**src/rtl/rr_sched.sv**
```systemverilog
// Round-robin dispatcher: pops customer entries from a FIFO and loads them onto
// the next free service counter. Statistics counters are built only with RR_SCHED_STATS_EN.
module rr_sched #(
    parameter int NCNT = 3,
    parameter int TMAX = 7
) (
    input  logic            clk,
    input  logic            rst,
    input  logic            hold,
    input  logic            q_empty,
    input  logic [3:0]      q_num,
    input  logic [3:0]      q_tim,
    input  logic [NCNT-1:0] busy,
    output logic            q_re,
    output logic [NCNT-1:0] ld,
    output logic [3:0]      ld_num,
    output logic [3:0]      ld_tim,
    output logic [1:0]      rr_ptr,
    output logic [3:0]      err_cnt,
    output logic [7:0]      served
);

    localparam logic [3:0] TMAX_L = 4'(TMAX);

    typedef enum logic [1:0] {IDLE, POP, CAPT, GRANT} state_t;

    state_t            state_q, state_d;
    logic              q_re_q, q_re_d;
    logic [NCNT-1:0]   ld_q, ld_d;
    logic [3:0]        num_q, num_d;
    logic [3:0]        tim_q, tim_d;
    logic [1:0]        ptr_q, ptr_d;

    logic [1:0]        cand [NCNT];
    logic              found;
    logic [1:0]        pick;
    logic              legal;

    // Candidate order starts at the pointer and wraps modulo the counter count.
    for (genvar gi = 0; gi < NCNT; gi++) begin : g_cand
        logic [2:0] sum;
        assign sum      = {1'b0, ptr_q} + 3'(gi);
        assign cand[gi] = (sum >= 3'(NCNT)) ? 2'(sum - 3'(NCNT)) : sum[1:0];
    end

    always_comb begin
        found = 1'b0;
        pick  = 2'd0;
        for (int i = 0; i < NCNT; i++) begin
            if (!found && !busy[cand[i]]) begin
                found = 1'b1;
                pick  = cand[i];
            end
        end
    end

    assign legal = (q_tim != 4'd0) && (q_tim <= TMAX_L);

    // The grant decision is made one cycle ahead so ld is a registered strobe
    // that is visible during the GRANT cycle itself.
    always_comb begin
        state_d = state_q;
        q_re_d  = 1'b0;
        ld_d    = '0;
        num_d   = num_q;
        tim_d   = tim_q;
        ptr_d   = ptr_q;
        unique case (state_q)
            IDLE: begin
                if (!hold && !q_empty && busy != '1) begin
                    state_d = POP;
                    q_re_d  = 1'b1;
                end
            end
            POP: state_d = CAPT;
            CAPT: begin
                num_d = q_num;
                tim_d = q_tim;
                if (!legal) begin
                    state_d = IDLE;
                end else begin
                    state_d = GRANT;
                    if (found) begin
                        ld_d[pick] = 1'b1;
                    end
                end
            end
            GRANT: begin
                if (ld_q != '0) begin
                    state_d = IDLE;
                end else if (found) begin
                    ld_d[pick] = 1'b1;
                end
            end
            default: state_d = IDLE;
        endcase
        if (ld_d != '0) begin
            ptr_d = (pick == 2'(NCNT - 1)) ? 2'd0 : pick + 2'd1;
        end
    end

    always_ff @(posedge clk) begin
        if (rst) begin
            state_q <= IDLE;
            q_re_q  <= 1'b0;
            ld_q    <= '0;
            num_q   <= 4'd0;
            tim_q   <= 4'd0;
            ptr_q   <= 2'd0;
        end else begin
            state_q <= state_d;
            q_re_q  <= q_re_d;
            ld_q    <= ld_d;
            num_q   <= num_d;
            tim_q   <= tim_d;
            ptr_q   <= ptr_d;
        end
    end

    assign q_re   = q_re_q;
    assign ld     = ld_q;
    assign ld_num = num_q;
    assign ld_tim = tim_q;
    assign rr_ptr = ptr_q;

`ifdef RR_SCHED_STATS_EN
    logic [7:0] served_q;
    logic [3:0] err_q;

    always_ff @(posedge clk) begin
        if (rst) begin
            served_q <= 8'd0;
            err_q    <= 4'd0;
        end else begin
            if (ld_d != '0) begin
                served_q <= served_q + 8'd1;
            end
            if (state_q == CAPT && !legal && err_q != 4'hf) begin
                err_q <= err_q + 4'd1;
            end
        end
    end

    assign served  = served_q;
    assign err_cnt = err_q;
`else
    assign served  = 8'd0;
    assign err_cnt = 4'd0;
`endif

endmodule

```
**config.mk**
```make
export PLATFORM = ihp-sg13g2
export DESIGN_NAME = rr_sched
export DESIGN_NICKNAME = d
export VERILOG_FILES = /design/src/rtl/rr_sched.sv
export SDC_FILE = /design/constraint.sdc
export NUM_CORES = 1
export LEC_CHECK = 0
export ABC_AREA = 1
export BUFFER_PORTS_ARGS = -buffer_cell sg13g2_buf_2
export CAP_MARGIN = 20
export CORE_AREA = 20 20 83 86
export CTS_BUF_LIST = sg13g2_buf_4 sg13g2_buf_8
export DETAILED_ROUTE_END_ITERATION = 8
export DIE_AREA = 0 0 103 106
export PLACE_DENSITY_LB_ADDON = 0.3
export SYNTH_ARGS = -nofsm -noshare
export SYNTH_HDL_FRONTEND = slang
export SYNTH_SLANG_ARGS = --single-unit
```
**constraint.sdc**
```tcl
create_clock -name clk -period 3.04 [get_ports clk]
set_clock_uncertainty 0.05 [all_clocks]
set_input_delay 0.608 -clock clk [delete_from_list [all_inputs] [get_ports clk]]
set_output_delay 0.608 -clock clk [all_outputs]
set_load 0.1 [all_outputs]
```
==> results of run 1 <==
metal layers:
metal   global-route usage (%)  wire length [microns]  share of wire, %
Metal2                    10.9                   1640                52
Metal3                    7.37                   1500                47
Metal4                       0                     28              0.88
Metal5                       0                      0                 0
stage by stage:
step           utilization (%)  cell area [sq um]  setup slack, ps  cells
2_1_floorplan                -               1800             1650    142
3_3_place_gp              52.1               1970             1560    158
3_5_place_dp              52.1               1970             1500    158
4_1_cts                   54.0               2040             1630    163
5_1_grt                   54.0               2040             1600    163
6_report                  54.0               2040             1640    163
worst max-delay path by stage:
stage | start | endpoint | slack (ps) | depth (start not counted)
5_1_grt | rr_ptr[1] | rr_ptr[1] | 1600 | 1
3_5_place_dp | busy[2] | rr_ptr[0] | 1500 | 10
3_3_place_gp | busy[0] | rr_ptr[1] | 1560 | 10
6_report | rr_ptr[1] | rr_ptr[1] | 1640 | 1
2_1_floorplan | rr_ptr[1] | rr_ptr[0] | 1650 | 8
4_1_cts | rr_ptr[1] | rr_ptr[1] | 1630 | 1
layout make-up:
type                    count  area share (%)
multi-input cells          67            29.7
clock buffers               5            3.56
flip-flops and latches     16            38.5
inverters                  17            5.16
tie cells                  28            9.97
repair buffers             30            13.2
synthesized netlist by cell type:
master	count	area [sq um]
nand3b_1	1	12.7
nor2b_1	2	18.1
inv_4	2	21.8
tiehi	1	7.26
nand2_1	10	72.6
inv_1	14	76.2
nor2_1	12	87.1
inv_2	1	7.26
nor2_2	2	21.8
a22oi_1	1	10.8
a221oi_1	1	14.5
nand4_1	1	10.9
dfrbpq_1	16	784
nor4_1	1	10.9
xnor2_1	1	14.5
nor3_1	6	54.4
a21oi_1	10	90.7
nand3_1	4	36.3
a21o_1	1	12.7
nand2_2	5	54.4
buf_1	14	102
tielo	1	7.26
o21ai_1	9	81.6
logic make-up (layout without fill, tap and decap cells):
kind of cell	Yosys count	after routing
XOR/XNOR	1	1
AND/OR/NAND/NOR	44	44
AO/OA/AOI/OAI	22	22
other	2	28
flip-flops	16	16
buffers and inverters	31	52
flip-flops by register name (all words and copies together), names as in the netlist:
name	cells
ld_num	4
state_q	2
rr_ptr	2
q_re	1
ld	3
ld_tim	4
power groups by stage:
stage	sequential, mW	combinational [mW]	clock (mW)
global placement	0.305	0.0987	0
detailed placement	0.305	0.0995	0
global route	0.303	0.107	0.118
floorplan	0.333	0.0560	0
finish	0.302	0.101	0.106
CTS	0.302	0.0996	0.111
==> metrics.txt, run 1 <==
status=complete, no violations; Worst Path Arrival=740 ps; initial antenna violation count=0; most frequent cells in the layout=28 x buf_2, 16 x dfrbpq_1, 16 x tiehi; CP Max Fanout=7; # Taps=0; number of port buffers=28; reg2reg end=rr_ptr[0]; RSZ-0062 raised after global routing=no; Worst R2R Start=rr_ptr[0]; latest clock arrival within the worst-skew pair=180 ps; P_sw=0.132 mW; Worst Path Buf+Inv=1; sw frac=26.0%; Filler cells=218; sequential cell area fraction in the yosys report=48.7%; register area=784 sq um; Die Ht=106 microns; leakage power=116 nW; cts repair resizes=0; area delta synth->final=26.6%; Compound-Gate Fraction of Synth Area=13.1%; Worst Hold Path EP=ld_tim[3]; largest net degree at the start of global routing=9; internal power=0.377 mW; Critical Path Max Stage Delay=280 ps; CP cell instances=buf_2; postcts setup bufs=0; CTS tree=done; share of post-route cells with drive strength above 1=26.4%; antenna viol nets, final=0; Crit. End Element=primary output; Root Driver=buf_4; clk sinks=16; I/O Pins=41; row count=16; worst min path class=flip-flop to flip-flop; Reg clk slew, reported paths=40 ps; xor and xnor fraction of the mapped netlist area=0.902%; # diodes=0; Post-route DRC=0; DIE AREA=0.0109 sq mm; Max Buffers Root-to-Sink=2; commonest non-fill, non-tap cell in the layout=buf_2; Die Span X=103 microns; Power Total=0.509 mW; Slew headroom=87.7%; Initial Util=42.6%; Tot GR Track Use=4.44%; vias in the first global route=856; DP HPWL=2720 microns; vias=773; largest family of logic cells by synthesized area=simple AND/OR/NAND/NOR gates; core area=0.00377 sq mm; Max VDD drop=0.00124 V; cell area after synthesis=0.00161 sq mm; Comb pwr share=19.7%; multi-input logic area=604 sq um; max-cap violations=0; Worst Hold Launch=ld_tim[3]; Placer Congestion=0.520; nets@finish=180; Hold Slack=257 ps; distinct cell type count after synthesis=23; TritonCTS buffer count=5; Final period util=45.9%; Critical Setup Path Class=flip-flop to primary output; first-pass GRT wire length=5000 microns; pwr dens=250 mW/mm^2; Hold Path Depth=2; final wirelength=3170 microns; drt first pass iters=4; hold buffers post-CTS=0; simple-gate portion of the synthesized area=23.6%; worst reg2reg setup slack=1830 ps; post-layout minimum cycle time=1400 ps; Avg WL per Cell=19.4 microns; Critical Path Source Type=flip-flop; TNS Setup=0 ps; pins over their fanout limit=0; DR vias/cell=4.74; H-tree levels=2; power share of the clock group=20.9%; sequential power share=59.4%; worst-margin pin slew=308 ps; post-synthesis mux area share=0%; mean post-synth cell area=13.9 sq um; # setup viols final=0; GRT Residual Overflow=0; f_max=0.716 GHz; YS warnings=1; Syn Inst Count=116; Final Hold Viols=0; Worst Path Required=2380 ps; Slowest cell on crit path=dfrbpq_1; delay-heaviest family, CP=flip-flops; worst r2r path cells=10; Iter 0 DRT Violations=43; flops & latches, synth=16; Slew Limit Fails=0
No activity file was read; power rests on OpenSTA's default activity.
==> run 2, diff against run 1 <==
==> constraint.sdc (replaced) <==
create_clock -name clk -period 1.5 [get_ports clk]
set_clock_uncertainty 0.05 [all_clocks]
set_input_delay 0.3 -clock clk [delete_from_list [all_inputs] [get_ports clk]]
set_output_delay 0.3 -clock clk [all_outputs]
set_load 0.1 [all_outputs]
==> run 2 against run 1 <==
Global-route usage increased by 0.28 points. Die area did not move. First-iteration DRC count rose by 9.3%. Non-clock buffer count grew 2. Flip-flop and latch count is the same. Total power grew 100%. Sequential power up 100%. Design area rose by 0.71%. Clock power up 100%. Core utilization grew 0.38 points. Combinational power increased by 100%.
==> metrics.txt, run 2 (same netlist as run 1, synthesis figures left out) <==
f_max=0.845 GHz; DIE AREA=0.0109 sq mm; Slew headroom=91.2%; drt first pass iters=4; WL Metal3=1450 microns; Slew Limit Fails=0; core area=0.00377 sq mm; Critical Setup Path Class=flip-flop to flip-flop; # diodes=0; Crit. End Element=flip-flop; Max Buffers Root-to-Sink=2; Max VDD drop=0.00278 V; I/O Pins=41; Die Span X=103 microns; # setup viols final=0; antenna viol nets, final=0; Placer Congestion=0.521; register area=784 sq um; pwr dens=504 mW/mm^2; # Taps=0; Worst Path Required=1520 ps; Final period util=78.9%; Die Ht=106 microns; row count=16; nets@finish=182; hold buffers post-CTS=0; initial antenna violation count=0; Worst Path Arrival=1200 ps; cts repair resizes=0; Hold Slack=218 ps; worst min path class=input port to flip-flop; vias=764; pins over their fanout limit=0; Critical Path Source Type=flip-flop; critical path launch point=rr_ptr[0]; commonest non-fill, non-tap cell in the layout=buf_2; worst-margin pin slew=220 ps; Worst Hold Launch=rst; Post-route DRC=0; DR vias/cell=4.63; DP HPWL=2860 microns; Iter 0 DRT Violations=47; postcts setup bufs=0; share of post-route cells with drive strength above 1=26.1%; area delta synth->final=27.5%; Place WS=279 ps; TNS Setup=0 ps; clk sinks=16; CTS tree=done; status=complete, no violations; DR WL Metal4=18 microns; max-cap violations=0; first-pass GRT wire length=5290 microns; Avg WL per Cell=20.1 microns; Root Driver=buf_4; GRT Residual Overflow=0; final wirelength=3320 microns; latest clock arrival within the worst-skew pair=180 ps; setup slack after layout=317 ps; Metal2 Routed Length=1850 microns; number of port buffers=28; Final Hold Viols=0; Reg clk slew, reported paths=40 ps; Tot GR Track Use=4.72%; Initial Util=42.6%; Filler cells=230; TritonCTS buffer count=5; RSZ-0062 raised after global routing=no; most frequent cells in the layout=28 x buf_2, 16 x dfrbpq_1, 16 x tiehi; leakage power=113 nW; Worst R2R Start=rr_ptr[0]; largest net degree at the start of global routing=9; CP Max Fanout=6; vias in the first global route=846; H-tree levels=2; post-layout minimum cycle time=1180 ps; multi-input logic area=604 sq um
-- run 2: changes by cell type in the layout (fill, tap and decap cells not counted), sizes merged --
| cell | before | now |
|---|---|---|
| buf | 35 | 37 |
-- run 2: path summary, 6_finish.rpt --
check | to | slack [ps] | cells after the start
worst max-delay path | rr_ptr[0] | 320 | 10
worst min-delay path | state_q[1] | 220 | 2
worst max register to register | rr_ptr[0] | 320 | 10
worst min register to register | ld_tim[3] | 270 | 2
-- run 2: layer usage --
layer / GRT usage, % / share of wire, % / vias to the layer above
Metal1: - / - / 445
Metal2: 12.5 / 56 / 313
Metal3: 7.21 / 44 / 6
Metal4: 0 / 0.54 / 0
Metal5: 0 / 0 / -
-- run 2: layout make-up --
cell class | count | area share, %
timing repair buffer | 32 | 13.8
clock buffer | 5 | 3.54
inverter | 17 | 5.13
multi-input combinational | 67 | 29.4
tie | 28 | 9.90
sequential | 16 | 38.2
-- run 2: critical path: stages (launching register included) --
cell and delay [ps]:
dfrbpq_1 280, nand2_2 110, nand2_1 80, nor2b_1 40, nor2_1 100, nor2_2 60
o21ai_1 80, nand2_2 90, nor2_2 80, nand2_2 60, nand2_1 30
-- run 2: where the power goes --
part | total [mW] | switching (mW) | internal, mW
Clock | 0.217 | 0.0949 | 0.122
Sequential | 0.613 | 0.00927 | 0.604
Combinational | 0.205 | 0.166 | 0.0387
Total | 1.04 | 0.270 | 0.765
-- run 2: per-stage QoR --
| step | power (mW) | area, sq um | cells | util, % |
|---|---|---|---|---|
| after CTS | 1.04 | 2050 | 165 | 54.4 |
| after floorplan | 0.789 | 1800 | 142 | - |
| after detailed placement | 0.823 | 1980 | 160 | 52.5 |
| after global placement | 0.820 | 1980 | 160 | 52.5 |
| after global routing | 1.07 | 2050 | 165 | 54.4 |
| final | 1.04 | 2050 | 165 | 54.4 |
==> run 3, diff against run 2 <==
--- a/config.mk
+++ b/config.mk
@@ -5,7 +5,7 @@
 export SDC_FILE = /design/constraint.sdc
 export NUM_CORES = 1
 export LEC_CHECK = 0
-export ABC_AREA = 1
+export ABC_AREA = 0
 export BUFFER_PORTS_ARGS = -buffer_cell sg13g2_buf_2
 export CAP_MARGIN = 20
 export CORE_AREA = 20 20 83 86
==> constraint.sdc (replaced) <==
create_clock -name clk -period 1 [get_ports clk]
set_clock_uncertainty 0.05 [all_clocks]
set_input_delay 0.2 -clock clk [delete_from_list [all_inputs] [get_ports clk]]
set_output_delay 0.2 -clock clk [all_outputs]
set_load 0.1 [all_outputs]
==> run 3 against run 2 <==
Combinational power up 9%. Die area unchanged. Area after synthesis down 11%. Via count down 11%. Total power up 42%. Worst hold slack worse by 83 ps. Wire length down 9.6%. Register-to-register slack worse by 220 ps. Maximum frequency up 30%. Worst setup slack worse by 220 ps. Final cell count down 11%. Sequential share of layout area up 2.9 points. Critical endpoint is now rr_ptr[1].
==> metrics.txt, run 3 <==
TritonCTS buffer count=5; Worst Path Required=1020 ps; Synth top cells by count=19 x nand2_1, 16 x dfrbpq_1, 13 x buf_1; drt first pass iters=4; RSZ-0062 raised after global routing=no; Final Hold Viols=0; DIE AREA=0.0109 sq mm; first-pass GRT wire length=4730 microns; multi-input logic area=510 sq um; pins over their fanout limit=0; Yosys top cell area share=55.0%; CTS tree=done; Die Ht=106 microns; max-cap violations=0; Hold Slack=135 ps; Crit. End Element=flip-flop; sequential cell area fraction in the yosys report=55.0%; initial antenna violation count=0; CP Max Fanout=6; Avg WL per Cell=20.4 microns; share of post-route cells with drive strength above 1=29.9%; status=complete, no violations; register area=793 sq um; YS warnings=1; nets@finish=161; Tot GR Track Use=4.16%; # setup viols final=0; Place WS=53.9 ps; Worst Path Buf+Inv=1; worst-margin pin slew=220 ps; postcts setup bufs=0; antenna viol nets, final=0; final wirelength=3000 microns; Final period util=90.7%; f_max=1.10 GHz; Metal2 GRT Util=10.4%; Slowest cell on crit path=dfrbpq_1; clk sinks=16; most frequent cells in the layout=29 x buf_2, 19 x nand2_1, 16 x tiehi; flops & latches, synth=16; delay-heaviest family, CP=simple AND/OR/NAND/NOR gates; Syn Inst Count=90; Root Driver=buf_4; Finished Core Util=51.2%; CP cell instances=buf_1 -> nand2b_2 -> nor3_2 -> a21oi_2 -> nor4_2 -> nand2b_1; Post-route DRC=0; setup slack after layout=93.5 ps; latest clock arrival within the worst-skew pair=180 ps; post-layout minimum cycle time=907 ps; H-tree levels=2; largest net degree at the start of global routing=9; commonest non-fill, non-tap cell in the layout=buf_2; leakage power=120 nW; cell area after synthesis=0.00142 sq mm; Critical Setup Path Class=flip-flop to flip-flop; Iter 0 DRT Violations=29; Placer Congestion=0.527; vias in the first global route=767; row count=16; Worst Path Arrival=920 ps; Filler cells=238; area delta synth->final=35.5%; DP HPWL=2510 microns; cts repair resizes=0; # diodes=0; Reg clk slew, reported paths=40 ps; dominant synthesized flop cell=dfrbpq_1; synth top area cells=dfrbpq_1 55%, nand2_1 9.7%, a21oi_1 7.0%; number of port buffers=28; busiest grt layer=Metal2; Max Buffers Root-to-Sink=2; count leader, synth=nand2_1; core area=0.00377 sq mm; pwr dens=760 mW/mm^2; mean post-synth cell area=15.8 sq um; worst min path class=input port to flip-flop; Die Span X=103 microns; vias=681; Critical Path Max Stage Delay=180 ps; Initial Util=37.7%; DR vias/cell=4.63; grt Metal4 use=0%; # Taps=0; GRT Residual Overflow=0; Slew headroom=91.2%; hold buffers post-CTS=0; Max VDD drop=0.00989 V; GRT Metal3 Usage=6.78%; distinct cell type count after synthesis=22; I/O Pins=41; Slew Limit Fails=0; Critical Path Source Type=flip-flop; Yosys top cell by area=dfrbpq_1
run 3: cell count changes after synthesis, sizes merged, moves of 2 or more:
cell    before  now
inv         17    4
nor2        14    5
o21ai        9    4
nand2       15   19
nor3         6    2
nand2b       0    3
nand3        4    1
nor4         1    4
a21oi       10   12
run 3: report_power, final:
| group | internal [mW] | switching (mW) | total, mW |
|---|---|---|---|
| Combinational | 0.0403 | 0.184 | 0.224 |
| Clock | 0.192 | 0.155 | 0.348 |
| Sequential | 0.890 | 0.00553 | 0.895 |
run 3: area by class of cell:
type / count / share of cell area, %
multi-input cells: 55 / 26.4
repair buffers: 36 / 16.3
tie cells: 28 / 10.5
flip-flops and latches: 16 / 41.1
clock buffers: 5 / 3.76
inverters: 4 / 1.13
clock inverters: 3 / 0.846
run 3: kinds of logic (layout without fill, tap and decap cells):
logic type | count (synthesis) | count (layout) | share of synthesized area (%)
buffers and inverters | 17 | 48 | 8.15
AND/OR/NAND/NOR | 37 | 37 | 23.4
flip-flops | 16 | 16 | 55.0
AO/OA/AOI/OAI | 18 | 18 | 12.4
other | 2 | 28 | 1.02
run 3: worst paths after layout:
path	start	to	slack (ps)	cells past startpoint
min reg2reg	ld_num[0]	ld_num[0]	250	2
max	state_q[1]	rr_ptr[1]	90	6
max reg2reg	state_q[1]	rr_ptr[1]	90	6
min	rst	state_q[0]	130	2
run 3: metrics by stage:
step	total power, mW	instance area, sq um	instances	setup TNS, ps
after floorplan	1.09	1620	116	-0.110
after global placement	1.13	1840	139	0
after detailed placement	1.13	1840	139	0
after CTS	1.48	1930	147	0
after global routing	1.52	1930	147	0
final	1.47	1930	147	0
run 3: routing by layer:
metal	wire, microns	vias to the layer above
Metal1	-	386
Metal3	1390	6
Metal5	0	-
Metal4	24	0
Metal2	1590	289
